## config.mk

```make
export PLATFORM = ihp-sg13g2
export DESIGN_NAME = instr_fetch_unit_flat
export DESIGN_NICKNAME = d
export VERILOG_FILES = /design/src/rtl/instr_fetch_unit_if.sv /design/src/rtl/instr_fetch_unit.sv /design/src/flat_wrapper.sv
export SDC_FILE = /design/constraint.sdc
export NUM_CORES = 1
export LEC_CHECK = 0
export CELL_PAD_IN_SITES_DETAIL_PLACEMENT = 1
export CELL_PAD_IN_SITES_GLOBAL_PLACEMENT = 1
export CORE_MARGIN = 18
export CORE_UTILIZATION = 35
export CTS_CLUSTER_DIAMETER = 50
export DETAILED_ROUTE_END_ITERATION = 8
export DONT_BUFFER_PORTS = 1
export PLACE_DENSITY_LB_ADDON = 0.1
export SYNTH_ARGS = -nofsm -noshare
export SYNTH_HDL_FRONTEND = slang
export SYNTH_SLANG_ARGS = --single-unit
```

## constraint.sdc

```tcl
create_clock -name clk -period 3.55 [get_ports clk]
set_clock_uncertainty 0.05 [all_clocks]
set_input_delay 0.1775 -clock clk [delete_from_list [all_inputs] [get_ports clk]]
set_output_delay 0.1775 -clock clk [all_outputs]
set_load 0.05 [all_outputs]
```

## src/rtl/instr_fetch_unit_if.sv

```systemverilog
// Bus bundle for the instruction fetch unit: burst loader inputs, fetch port
// inputs, and the fetched-word / loader status outputs.
interface instr_fetch_unit_if #(
    parameter int DATA_W = 8,
    parameter int ADDR_W = 5
);
    // Loader side
    logic              load_start;
    logic [ADDR_W-1:0] load_address;
    logic              load;
    logic              is_instruction;
    logic [DATA_W-1:0] cpu_input;
    logic              load_end;

    // Fetch side
    logic [ADDR_W-1:0] program_counter;
    logic              fetch_req;
    logic              stall;

    // Results and status
    logic [DATA_W-1:0] instruction;
    logic              instr_valid;
    logic              load_busy;
    logic              load_done;
    logic [ADDR_W:0]   load_count;
    logic              load_overflow;

    // Driver of the unit (program loader plus control unit)
    modport master (
        output load_start, load_address, load, is_instruction, cpu_input, load_end,
        output program_counter, fetch_req, stall,
        input  instruction, instr_valid, load_busy, load_done, load_count, load_overflow
    );

    // The instruction fetch unit itself
    modport slave (
        input  load_start, load_address, load, is_instruction, cpu_input, load_end,
        input  program_counter, fetch_req, stall,
        output instruction, instr_valid, load_busy, load_done, load_count, load_overflow
    );
endinterface

```

## src/rtl/instr_fetch_unit.sv

```systemverilog
// Instruction store with a burst loader FSM and a registered, stallable
// fetch port. Words are streamed in from a programmed base address; the
// fetch side returns mem[program_counter] one cycle after a request.
module instr_fetch_unit #(
    parameter int DATA_W = 8,
    parameter int ADDR_W = 5,
    parameter int DEPTH  = 1 << ADDR_W
) (
    input  logic               clk,
    input  logic               rst_n,
    instr_fetch_unit_if.slave  bus
);

    typedef enum logic [1:0] {
        IDLE,
        LOAD,
        DONE
    } state_t;

    localparam logic [ADDR_W:0]   DEPTH_CNT = (ADDR_W + 1)'(DEPTH);
    localparam logic [ADDR_W-1:0] LAST_ADDR = ADDR_W'(DEPTH - 1);

    state_t              state;
    state_t              state_nxt;
    logic [ADDR_W-1:0]   wptr;
    logic [ADDR_W:0]     count;
    logic                overflow;
    logic                restart;
    logic                wr_req;
    logic                wr_en;
    logic [DATA_W-1:0]   mem [DEPTH];

    // Loader state register.
    // NOTE: every clocked block uses non-blocking (<=) assignments so all
    // registers update together from the values seen before the edge.
    always_ff @(posedge clk or negedge rst_n) begin
        if (!rst_n) state <= IDLE;
        else        state <= state_nxt;
    end

    // Next-state logic plus write qualification for the loader.
    // NOTE: every signal driven here is given a default first so no path
    // leaves it unassigned, which would otherwise infer a latch.
    always_comb begin
        state_nxt = state;
        restart   = 1'b0;
        wr_req    = 1'b0;
        unique case (state)
            IDLE: begin
                if (bus.load_start) begin
                    state_nxt = LOAD;
                    restart   = 1'b1;
                end
            end
            LOAD: begin
                if (bus.load_start) begin
                    // Restart wins over end; any write strobe in this cycle
                    // belongs to the abandoned burst and is dropped.
                    state_nxt = LOAD;
                    restart   = 1'b1;
                end else begin
                    wr_req = bus.load && bus.is_instruction;
                    if (bus.load_end) state_nxt = DONE;
                end
            end
            DONE:    state_nxt = IDLE;
            default: state_nxt = IDLE;
        endcase
        // Only accept a word while there is still room in this burst.
        wr_en = wr_req && (count < DEPTH_CNT);
    end

    // Write pointer, per-burst word count and sticky overflow flag.
    always_ff @(posedge clk or negedge rst_n) begin
        if (!rst_n) begin
            wptr     <= '0;
            count    <= '0;
            overflow <= 1'b0;
        end else if (restart) begin
            wptr     <= bus.load_address;
            count    <= '0;
            overflow <= 1'b0;
        end else if (wr_en) begin
            wptr  <= (wptr == LAST_ADDR) ? '0 : wptr + 1'b1;
            count <= count + 1'b1;
        end else if (wr_req) begin
            overflow <= 1'b1;
        end
    end

    // Instruction storage write port.
    // NOTE: the array has no reset so it maps onto plain RAM; contents are
    // undefined until a burst writes them.
    always_ff @(posedge clk) begin
        if (wr_en) mem[wptr] <= bus.cpu_input;
    end

    // Registered fetch port: loading blocks fetches, stall holds, else fetch.
    always_ff @(posedge clk or negedge rst_n) begin
        if (!rst_n) begin
            bus.instruction <= '0;
            bus.instr_valid <= 1'b0;
        end else if (state == LOAD) begin
            bus.instr_valid <= 1'b0;
        end else if (bus.stall) begin
            bus.instr_valid <= bus.instr_valid;
        end else if (bus.fetch_req) begin
            bus.instruction <= mem[bus.program_counter];
            bus.instr_valid <= 1'b1;
        end else begin
            bus.instr_valid <= 1'b0;
        end
    end

    assign bus.load_busy     = (state == LOAD);
    assign bus.load_done     = (state == DONE);
    assign bus.load_count    = count;
    assign bus.load_overflow = overflow;

endmodule

```

## src/flat_wrapper.sv

```systemverilog
// flat-port wrapper written by rule: the top's interface ports become plain ports
module instr_fetch_unit_flat 
#(
    parameter int DATA_W = 8,
    parameter int ADDR_W = 5,
    parameter int DEPTH  = 1 << ADDR_W
)
  (clk, rst_n, bus_load_start, bus_load_address, bus_load, bus_is_instruction, bus_cpu_input, bus_load_end, bus_program_counter, bus_fetch_req, bus_stall, bus_instruction, bus_instr_valid, bus_load_busy, bus_load_done, bus_load_count, bus_load_overflow);
  instr_fetch_unit_if #(.DATA_W(DATA_W), .ADDR_W(ADDR_W)) bus_i ();
  input  logic clk;
  input  logic rst_n;
  input wire logic [$bits(bus_i.load_start)-1:0] bus_load_start;
  input wire logic [$bits(bus_i.load_address)-1:0] bus_load_address;
  input wire logic [$bits(bus_i.load)-1:0] bus_load;
  input wire logic [$bits(bus_i.is_instruction)-1:0] bus_is_instruction;
  input wire logic [$bits(bus_i.cpu_input)-1:0] bus_cpu_input;
  input wire logic [$bits(bus_i.load_end)-1:0] bus_load_end;
  input wire logic [$bits(bus_i.program_counter)-1:0] bus_program_counter;
  input wire logic [$bits(bus_i.fetch_req)-1:0] bus_fetch_req;
  input wire logic [$bits(bus_i.stall)-1:0] bus_stall;
  output wire logic [$bits(bus_i.instruction)-1:0] bus_instruction;
  output wire logic [$bits(bus_i.instr_valid)-1:0] bus_instr_valid;
  output wire logic [$bits(bus_i.load_busy)-1:0] bus_load_busy;
  output wire logic [$bits(bus_i.load_done)-1:0] bus_load_done;
  output wire logic [$bits(bus_i.load_count)-1:0] bus_load_count;
  output wire logic [$bits(bus_i.load_overflow)-1:0] bus_load_overflow;
  assign bus_i.load_start = bus_load_start;
  assign bus_i.load_address = bus_load_address;
  assign bus_i.load = bus_load;
  assign bus_i.is_instruction = bus_is_instruction;
  assign bus_i.cpu_input = bus_cpu_input;
  assign bus_i.load_end = bus_load_end;
  assign bus_i.program_counter = bus_program_counter;
  assign bus_i.fetch_req = bus_fetch_req;
  assign bus_i.stall = bus_stall;
  assign bus_instruction = bus_i.instruction;
  assign bus_instr_valid = bus_i.instr_valid;
  assign bus_load_busy = bus_i.load_busy;
  assign bus_load_done = bus_i.load_done;
  assign bus_load_count = bus_i.load_count;
  assign bus_load_overflow = bus_i.load_overflow;
  instr_fetch_unit #(.DATA_W(DATA_W), .ADDR_W(ADDR_W), .DEPTH(DEPTH)) u_core (.clk(clk), .rst_n(rst_n), .bus(bus_i));
endmodule
```

Word level (Yosys, flattened, before mapping)
Memories as Yosys holds them, arrays and structs flattened. A register that Yosys moved wholly into a read port is not among the register bits.
Cells that the tools add are included.
{"block": "totals", "inputBits": 26, "ram_bits": 256, "word_cells": 49, "n_memories": 1, "regBits": 15}
{"block": "classes", "bitwise_logic": 2, "eq_ne": 7, "n_addsub": 2, "order_cmp": 1, "muxes": 21, "n_reduce_logical": 10}
{"name": "u_core.mem", "depth": 32, "width": 8, "read_ports": 1, "rd_clocked_by_memory_dff": 1, "wr": 1, "line_no": "instr_fetch_unit.sv:31", "rtl": "logic [DATA_W-1:0] mem [DEPTH];"}
{"cell": "5-bit 2-to-1 mux", "n": 3}
{"cell": "1-bit 2-to-1 mux", "n": 12}
{"cell": "6-bit 2-to-1 mux", "n": 2}
{"cell": "6-bit by 1-bit adder with 6-bit output (second input constant)", "n": 1}
{"cell": "6-bit < comparator (second input constant)", "n": 1}
{"cell": "2-bit 2-to-1 mux", "n": 3}
{"cell": "5-bit by 1-bit adder with 5-bit output (second input constant)", "n": 1}
{"cell": "5-bit equality test (second input constant)", "n": 1}
{"cell": "2-bit by 1-bit inequality test with 1-bit output (second input constant)", "n": 2}
{"cell": "2-bit one-hot mux with 2 select lines", "n": 1}
{"cell": "2-bit AND reduction", "n": 2}
{"cell": "2-bit nonzero test", "n": 2}
{"cell": "3-bit inequality test (second input constant)", "n": 1}
{"cell": "3-bit AND reduction", "n": 1}
{"cell": "2-bit by 1-bit equality test with 1-bit output (second input constant)", "n": 1}
{"cell": "2-bit equality test (second input constant)", "n": 1}
{"cell": "1-bit logical AND", "n": 2}
{"cell": "2-bit zero test", "n": 1}
{"cell": "2-bit inequality test (second input constant)", "n": 1}
{"cell": "1-bit inverter", "n": 2}
{"cell": "2-bit OR reduction", "n": 1}
{"cell": "1-bit zero test", "n": 1}

Longest topological paths before layout
Gate-level depths: netlist (run 1).
{"block": "logic_depth", "depth_word": 6, "mapped_depth": 8}

Worst setup path after synthesis (run 1)
Ideal clock, no wire load.
{"block": "synth_path", "path_kind": "register to register", "from": "register u_core.count[5] (netlist: u_core.bus.load_count[5])", "to": "memory u_core.mem[22][0]", "t_required_ns": 3.377, "t_arrival_ns": 1.312, "n_path_buf": 2, "path_stages_with_launch": 8, "setup_slack_ns": 2.064, "path_cell_list": "dfrbpq_1 or2_2 buf_4 nor3_2 nand3b_1 nor2_1 buf_8 mux2_2"}
{"block": "synth_via", "elab_chain_len": 4}
{"item": "start: declaration", "line_no": "instr_fetch_unit.sv:26", "rtl": "logic [ADDR_W:0] count;"}
{"item": "start signal: assignment", "line_no": "instr_fetch_unit.sv:85", "rtl": "count <= count + 1'b1;"}
{"item": "6-bit < comparator", "line_no": "instr_fetch_unit.sv:70", "rtl": "wr_en = wr_req && (count < DEPTH_CNT);"}
{"item": "1-bit logical AND", "line_no": "instr_fetch_unit.sv:70"}
{"item": "1-bit 2-to-1 mux", "line_no": "instr_fetch_unit.sv:95", "rtl": "if (wr_en) mem[wptr] <= bus.cpu_input;"}
{"item": "1-bit 2-to-1 mux (implied by the code)", "line_no": "instr_fetch_unit.sv:95"}
{"item": "end: declaration", "line_no": "instr_fetch_unit.sv:31"}
No other way between the ends.

Final worst setup path (run 1)
{"block": "layout_path", "from": "register u_core.count[5] (netlist: u_core.bus.load_count[5])", "to": "memory u_core.mem[5][7]"}
The elaborated chain is that of the path after synthesis.

==> out/qor.csv, run 1 <==
metric,value,unit
diodes inserted,0,
"CTS clk-pin slew, worst paths",20,ps
ANT nets after route,0,
post-CTS setup buffer count,0,
PD cells,320,nW/um^2
# Taps,0,
Fin. Hold Viols,0,
total gr overflow,0,
Post-Syn Instances,946,
total CTS buffers,61,
Max-cap violations,0,
DR WL/cell,38.7,um
PnR Total Power,9330,uW
Clock Path Buffers,3,
Worst Setup SP,u_core.bus.load_count[5],
maximum vdd drop,0.00830,V
Root Buffer,buf_8,
DRT iter0 DRCs,236,
worst rel slew slack,0.696,
largest area contributor in the netlist,dfrbpq_1,
vias per cell,5.93,
Final Util,0.426,
Synth area leaders,"dfrbpq_1 (56%), mux2_1 (27%), mux4_1 (6.3%), buf_1 (1.3%), nor2_1 (1.1%)",
top cell type's share of synthesized area,0.562,
first-pass GRT wire length,70700,um
CP arrival,2460,ps
period utilization,0.645,
drt drc,0,
max-fanout violation count,0,
leakage,2.59,uW
hold path start,bus_program_counter[4],
Hold Slack,23.7,ps
PortBufs,0,
Starting Density,0.355,
Netlist Area Pre-Place,24300,um^2
register bit count reported by yosys,279,
vias after detailed routing,7580,
HPWL Detailed,30300,um
syn avg cell area,25.7,um^2
register area share after synthesis,0.562,
initial antenna violation count,0,
Yosys cell types,35,
Final Net Count,1264,
CP Max Fanout,8,
Initial DRT Pass Iterations,4,
Area Growth Syn to Fin,20.0,%
row count,69,
H-tree depth,3,
worst hold path type,primary input to flop,
Ys Warns,1,
total wire length,49500,um
post-route insts no fill,1279,
CP startpoint kind,flop,
final setup fails,0,
Die Span Y,300,um
GRT Resource Usage Total,0.0715,
Worst-Margin Slew,763,ps
"commonest cells after routing, fill and taps aside","mux2_1 (356), dfrbpq_1 (279), tiehi (256)",
top_reg_cell synth,dfrbpq_1,
core area,68600,um^2
WS Path Type,flop to flop,
TritonCTS Sinks,279,
share of cells above drive strength 1,0.0821,
via count of the first global-routing pass,8511,
RSZ-0062 raised after global routing,no,
outcome,finished clean,
top-level I/O count,44,
Die ar.,89800,um^2
Setup TNS,0,ps
Worst setup EP type,flop,
Reg-to-Reg Start,u_core.bus.load_count[5],
placed cells,1106,
WP data required,3720,ps
Die X,300,um
max-slew violations,0,
Tmin final,2290,ps
CTS tree,done,
largest net degree at the start of global routing,115,
fmax,437,MHz
"Clk Latency, worst-skew pair",340,ps
"commonest non-fill, non-tap cell in the layout",mux2_1,
Final Wtd Congestion,0.438,
==> per-layer routing <==
metal | vias to the layer above | routed length, um | global-route usage | share of wire
Metal3 | 42 | 22300 | 0.118 | 0.45
Metal2 | 3510 | 26700 | 0.173 | 0.54
Metal5 | - | 21 | 0 | 0.00042
Metal1 | 4024 | - | - | -
Metal4 | 4 | 437 | 0 | 0.0088
==> worst max-delay path, cell delays in order (launching register included) <==
cell and delay, ps:
dfrbpq_1 300, or2_2 220, nor3_2 280, nand3_1 420, nor2_1 610, mux2_1 280
==> cell usage after synthesis, types with 4 or more instances <==
cell type / count
o21ai_1: 13
xnor2_1: 8
nor3_1: 6
mux2_1: 356
buf_8: 7
nand3_1: 10
dfrbpq_1: 279
nand2b_1: 6
nand2_1: 32
nand4_1: 6
nor2b_1: 9
buf_1: 42
buf_2: 25
dlygate4sd2_1: 8
mux2_2: 8
mux4_1: 40
buf_4: 17
inv_1: 10
nor2_1: 36
nor4_1: 6
and2_1: 4
==> power breakdown <==
group          internal [uW]  switching [uW]
Combinational            306             202
Sequential              4650             124
Clock                   2840            1210
Total                   7790            1530
==> worst paths after layout <==
check	to	slack, ps	cells after the start
max	u_core.mem[5][7]	1260	5
min in group asynchronous	u_core.bus.instruction[7]	660	2
max reg2reg	u_core.mem[5][7]	1260	5
min reg2reg	u_core.mem[24][4]	260	1
min	u_core.bus.instruction[2]	20	2
max in group asynchronous	u_core.wptr[3]	2030	5
==> registers in the layout (all words and copies together), names as in the netlist <==
signal                    flops
u_core.bus.instr_valid        1
u_core.bus.instruction        8
u_core.bus.load_count         6
u_core.bus.load_overflow      1
u_core.mem                  256
u_core.state                  2
u_core.wptr                   5
==> cell families (layout without fill, tap and decap cells) <==
kind of cell / Yosys count / in the layout / synth area share
DFF: 279 / 279 / 0.562
xor gates and xnor gates: 10 / 10 / 0.00597
muxes: 404 / 404 / 0.335
buffers and inverters: 109 / 187 / 0.0458
AOI/OAI and AO/OA: 17 / 17 / 0.00664
other: 1 / 256 / 0.000298
and+or+nand+nor: 126 / 126 / 0.0446
==> area by class of cell <==
cell class	count	area [um^2]
timing repair buffer	73	748
sequential	279	13700
tie	256	1860
clock inverter	26	183
inverter	10	54.4
fill	4200	39400
clock buffer	78	3150
multi-input combinational	557	9530
==> through the flow <==
step | worst slack [ps] | instance area (um^2)
after floorplan | 2060 | 26200
after global placement | 1280 | 25100
after detailed placement | 1260 | 25100
after CTS | 1230 | 28900
after global routing | 1060 | 29200
final | 1260 | 29200
==> repair_timing <==
item | 4_1_cts | 5_1_grt
setup endpoints to repair | 0 | 0
hold endpoints to repair | 291 | 0
hold buffers | 24 | 0
gates resized for setup | 0 | 0
Note: power is estimated with default switching activity, not from simulation.
==> inputs of run 2 (changes only) <==
==> constraint.sdc (replaced) <==
create_clock -name clk -period 1.9 [get_ports clk]
set_clock_uncertainty 0.05 [all_clocks]
set_input_delay 0.095 -clock clk [delete_from_list [all_inputs] [get_ports clk]]
set_output_delay 0.095 -clock clk [all_outputs]
set_load 0.05 [all_outputs]
==> run 2 against run 1 <==
Compared with the run above: the flow now finishes with violations (negative hold slack); sequential power is 87% higher; routed wire length is 0.55% higher; non-clock buffer count grew 41; hold slack lost 30 ps; cell count up 3.4%; critical endpoint is now u_core.mem[21][6].
==> out/qor.csv, run 2 (same netlist as run 1, synthesis figures left out) <==
metric,value,unit
outcome,"finished, violations left",
violated checks,negative hold slack,
RSZ-0062 raised after global routing,no,
critical path's slowest cell,nand3_1,
Hold Slack,-6.39,ps
total CTS buffers,63,
CTS tree,done,
worst rel slew slack,0.800,
final instance area,29500,um^2
HPWL Detailed,30500,um
total wire length,49800,um
PortBufs,0,
Area Growth Syn to Fin,21.4,%
Sw Ratio,0.166,
vias per cell,5.82,
core area,68600,um^2
Reg-to-Reg Start,u_core.bus.load_count[5],
Final Wtd Congestion,0.438,
Int Pwr,14500,uW
DRT iter0 DRCs,275,
Die ar.,89800,um^2
CP Max Fanout,8,
"commonest cells after routing, fill and taps aside","mux2_1 (356), dfrbpq_1 (279), tiehi (256)",
Setup TNS,0,ps
max-slew violations,0,
Initial DRT Pass Iterations,4,
PD cells,590,nW/um^2
maximum vdd drop,0.0104,V
CP arrival,1860,ps
TritonCTS Sinks,279,
max reg flops,256,
leakage,2.56,uW
WP data required,2070,ps
worst path bufs/invs,1,
combinational share of power,0.055,
Fin. Hold Viols,1,
"delay-heaviest family, CP",simple AND/OR/NAND/NOR gates,
# Taps,0,
top-level I/O count,44,
Die X,300,um
pre-CTS setup slack,195,ps
area of the multi-input gates,9530,um^2
CP max stage delay,380,ps
hold path start,bus_program_counter[1],
Final Net Count,1307,
final worst slack,217,ps
Area after DPL,25500,um^2
diodes inserted,0,
total gr overflow,0,
H-tree depth,3,
worst hold path type,primary input to flop,
Clk network pwr share,0.434,
cell depth of the worst hold path,3,
WS Path Type,flop to flop,
Starting Density,0.355,
Root Buffer,buf_8,
row count,69,
Worst setup EP type,flop,
Die Span Y,300,um
drt drc,0,
max-fanout violation count,0,
vias after detailed routing,7700,
via count of the first global-routing pass,8664,
first-pass GRT wire length,70700,um
Worst-Margin Slew,501,ps
Reg power frac,0.512,
R2R setup slack,220,ps
initial antenna violation count,0,
reg2reg end,u_core.mem[21][6],
Worst R2R Path Depth,6,
GRT Resource Usage Total,0.0713,
worst hold endpoint,u_core.bus.instruction[0],
ANT nets after route,0,
period utilization,0.886,
"commonest non-fill, non-tap cell in the layout",mux2_1,
Max-cap violations,0,
share of cells above drive strength 1,0.0945,
fmax,594,MHz
"Clk Latency, worst-skew pair",340,ps
"CTS clk-pin slew, worst paths",30,ps
worst path cell trace,or2_2 > nor3_2 > nand3_1 > nor2_1 > buf_2 > mux2_1,
Largest Register,u_core.mem,
Crit path depth,6,
DR WL/cell,37.6,um
final setup fails,0,
CP startpoint kind,flop,
Tmin final,1680,ps
Clock Path Buffers,3,
largest net degree at the start of global routing,115,
fill cell count,4216,
Net Sw Power,2890,uW
post-CTS resize count,0,
FF/Latch Area,13700,um^2
==> run 2: cell type report <==
cell class / instances / share of cell area
timing repair buffer: 114 / 0.0367
tie: 256 / 0.0629
sequential: 279 / 0.463
clock inverter: 29 / 0.00688
multi-input combinational: 557 / 0.323
clock buffer: 78 / 0.106
inverter: 10 / 0.00184
==> run 2: how the worst max path moves through the flow <==
stage	from	endpoint
3_3_place_gp	u_core.state[1]	u_core.mem[19][4]
4_1_cts	u_core.state[1]	u_core.mem[19][4]
5_1_grt	u_core.state[1]	u_core.mem[3][3]
3_5_place_dp	u_core.bus.load_count[5]	u_core.mem[21][6]
2_1_floorplan	u_core.bus.load_count[5]	u_core.mem[22][0]
6_report	u_core.bus.load_count[5]	u_core.mem[21][6]
==> run 2: timing repair <==
| action | 4_1_cts | 5_1_grt |
|---|---|---|
| hold buffers | 25 | 0 |
| setup buffers | 0 | 0 |
| endpoints found under the hold margin | 299 | 0 |
==> run 2: per-stage QoR <==
| stage | util | power [uW] | instances |
|---|---|---|---|
| detailed placement | 0.371 | 9810 | 1146 |
| global placement | 0.371 | 9800 | 1146 |
| CTS | 0.426 | 17500 | 1278 |
| floorplan | - | 9730 | 1201 |
| finish | 0.430 | 17400 | 1323 |
| global route | 0.430 | 17900 | 1323 |
==> run 2: worst register-to-register path: cells and delay by family (launching register included) <==
kind,cells,stage delay (ps)
buffers and inverters,1,210
multiplexers,1,200
AND/OR/NAND/NOR,4,920
flip-flops,1,170
==> run 2: power groups by stage <==
| stage | clock [uW] | combinational [uW] | sequential [uW] |
|---|---|---|---|
| 6_report | 7560 | 954 | 8920 |
| 5_1_grt | 7900 | 1060 | 8960 |
| 4_1_cts | 7630 | 939 | 8920 |
| 3_5_place_dp | 0 | 820 | 8990 |
| 3_3_place_gp | 0 | 813 | 8990 |
| 2_1_floorplan | 0 | 820 | 8910 |
==> run 2: per-layer routing <==
| metal | track usage | vias up | wire [um] |
|---|---|---|---|
| Metal3 | 0.120 | 4 | 22800 |
| Metal1 | - | 4102 | - |
| Metal5 | 0 | - | 0 |
| Metal2 | 0.170 | 3594 | 27000 |
| Metal4 | 0 | 0 | 23 |
==> inputs of run 3 (changes only) <==
--- a/config.mk
+++ b/config.mk
@@ -7,6 +7,7 @@
 export LEC_CHECK = 0
 export CELL_PAD_IN_SITES_DETAIL_PLACEMENT = 1
 export CELL_PAD_IN_SITES_GLOBAL_PLACEMENT = 1
+export CORE_ASPECT_RATIO = 0.8
 export CORE_MARGIN = 18
 export CORE_UTILIZATION = 35
 export CTS_CLUSTER_DIAMETER = 50
==> run 3 against run 2 <==
Compared with the run above: clock power decreased by 5.7%; register-to-register slack improved by 30 ps; maximum frequency increased by 1.9%; sequential power about the same; core utilization decreased by 0.49 points; the run now ends clean; critical path type unchanged.
==> out/qor.csv, run 3 (same netlist as run 1, synthesis figures left out) <==
metric,value,unit
post-CTS resize count,0,
worst rel slew slack,0.806,
grt Metal2 use,0.159,
max-slew violations,0,
"commonest cells after routing, fill and taps aside","mux2_1 (356), dfrbpq_1 (279), tiehi (256)",
initial antenna violation count,0,
total CTS buffers,56,
final instance area,29300,um^2
Final Util,0.425,
total wire length,52500,um
top-level I/O count,44,
Hold Slack,37.5,ps
GRT Resource Usage Total,0.0739,
fmax,605,MHz
first-pass GRT wire length,72600,um
Reg-to-Reg Start,u_core.state[1],
Largest Register,u_core.mem,
CTS tree,done,
Initial DRT Pass Iterations,4,
PortBufs,0,
hold path start,bus_program_counter[1],
CP Max Fanout,8,
DRT iter0 DRCs,270,
largest net degree at the start of global routing,115,
Die ar.,89900,um^2
worst hold path type,primary input to flop,
pre-CTS setup slack,238,ps
WP data required,2000,ps
CP startpoint kind,flop,
vias after detailed routing,7669,
final setup fails,0,
ANT nets after route,0,
core area,69000,um^2
PD cells,581,nW/um^2
Setup TNS,0,ps
leakage,2.59,uW
cell depth of the worst hold path,3,
Fin. Hold Viols,0,
Starting Density,0.353,
Max-cap violations,0,
Metal4 Resource Use GR,0,
worst hold endpoint,u_core.bus.instruction[0],
max-fanout violation count,0,
# Taps,0,
outcome,finished clean,
Die Span Y,272,um
diodes inserted,0,
Worst setup EP type,flop,
final worst slack,248,ps
maximum vdd drop,0.0119,V
total gr overflow,0,
Worst R2R Path Depth,7,
H-tree depth,3,
Clock Path Buffers,3,
Die X,331,um
Worst-Margin Slew,486,ps
period utilization,0.869,
Area Growth Syn to Fin,20.6,%
Final Wtd Congestion,0.453,
layer with the highest usage,Metal2,
CP arrival,1750,ps
"Clk Latency, worst-skew pair",270,ps
via count of the first global-routing pass,8746,
row count,62,
R2R setup slack,250,ps
Global Route Metal3 Usage,0.138,
DR WL/cell,40.0,um
fill cell count,4251,
TritonCTS Sinks,279,
"CTS clk-pin slew, worst paths",20,ps
Tmin final,1650,ps
reg2reg end,u_core.mem[7][7],
Final Net Count,1307,
vias per cell,5.84,
HPWL Detailed,32400,um
max reg flops,256,
Root Buffer,buf_16,
Area after DPL,25600,um^2
drt drc,0,
share of cells above drive strength 1,0.0860,
WS Path Type,flop to flop,
"commonest non-fill, non-tap cell in the layout",mux2_1,
RSZ-0062 raised after global routing,no,
-- run 3: final cells by class --
type | count | area, um^2 | area share
Sequential cell | 279 | 13700 | 0.466
Clock inverter | 23 | 169 | 0.00575
Inverter | 10 | 54.4 | 0.00186
Timing Repair Buffer | 121 | 1150 | 0.0391
Clock buffer | 68 | 2910 | 0.0992
Tie cell | 256 | 1860 | 0.0633
Multi-Input combinational cell | 557 | 9530 | 0.325
-- run 3: worst max-delay path by stage --
stage / start / endpoint / slack, ps / cells past startpoint
finish: u_core.state[1] / u_core.mem[7][7] / 250 / 7
CTS: u_core.state[1] / u_core.mem[7][6] / 210 / 7
global placement: u_core.state[1] / u_core.mem[7][7] / 280 / 7
floorplan: u_core.bus.load_count[5] / u_core.mem[22][0] / 410 / 7
detailed placement: u_core.state[1] / u_core.mem[7][7] / 240 / 7
global route: u_core.state[1] / u_core.mem[7][4] / 110 / 7
-- run 3: critical path: stages, from the launching register on --
cell	delay [ps]
dfrbpq_1	200
nand2b_1	130
buf_1	170
or3_2	220
or2_1	210
nor2_1	90
buf_1	250
mux2_1	210
-- run 3: report_power, final --
group | internal, uW | switching, uW | total (uW)
Combinational | 572 | 398 | 970
Clock | 4950 | 2180 | 7130
Sequential | 8690 | 239 | 8930
Total | 14200 | 2820 | 17000
-- run 3: repair_timing --
item / CTS / global route
hold buffers: 23 / 0
setup buffers: 0 / 0
endpoints found under the hold margin: 292 / 0
-- run 3: routing by layer --
layer | part of all wire | wire length [um]
Metal2 | 0.49 | 25900
Metal4 | 0.0040 | 212
Metal3 | 0.50 | 26400
Metal5 | 0 | 0
-- run 3: through the flow --
stage                     instances  total power, uW
after CTS                      1270            17100
after global placement         1156             9830
final                          1314            17000
after detailed placement       1156             9830
after floorplan                1201             9730
after global routing           1314            17500
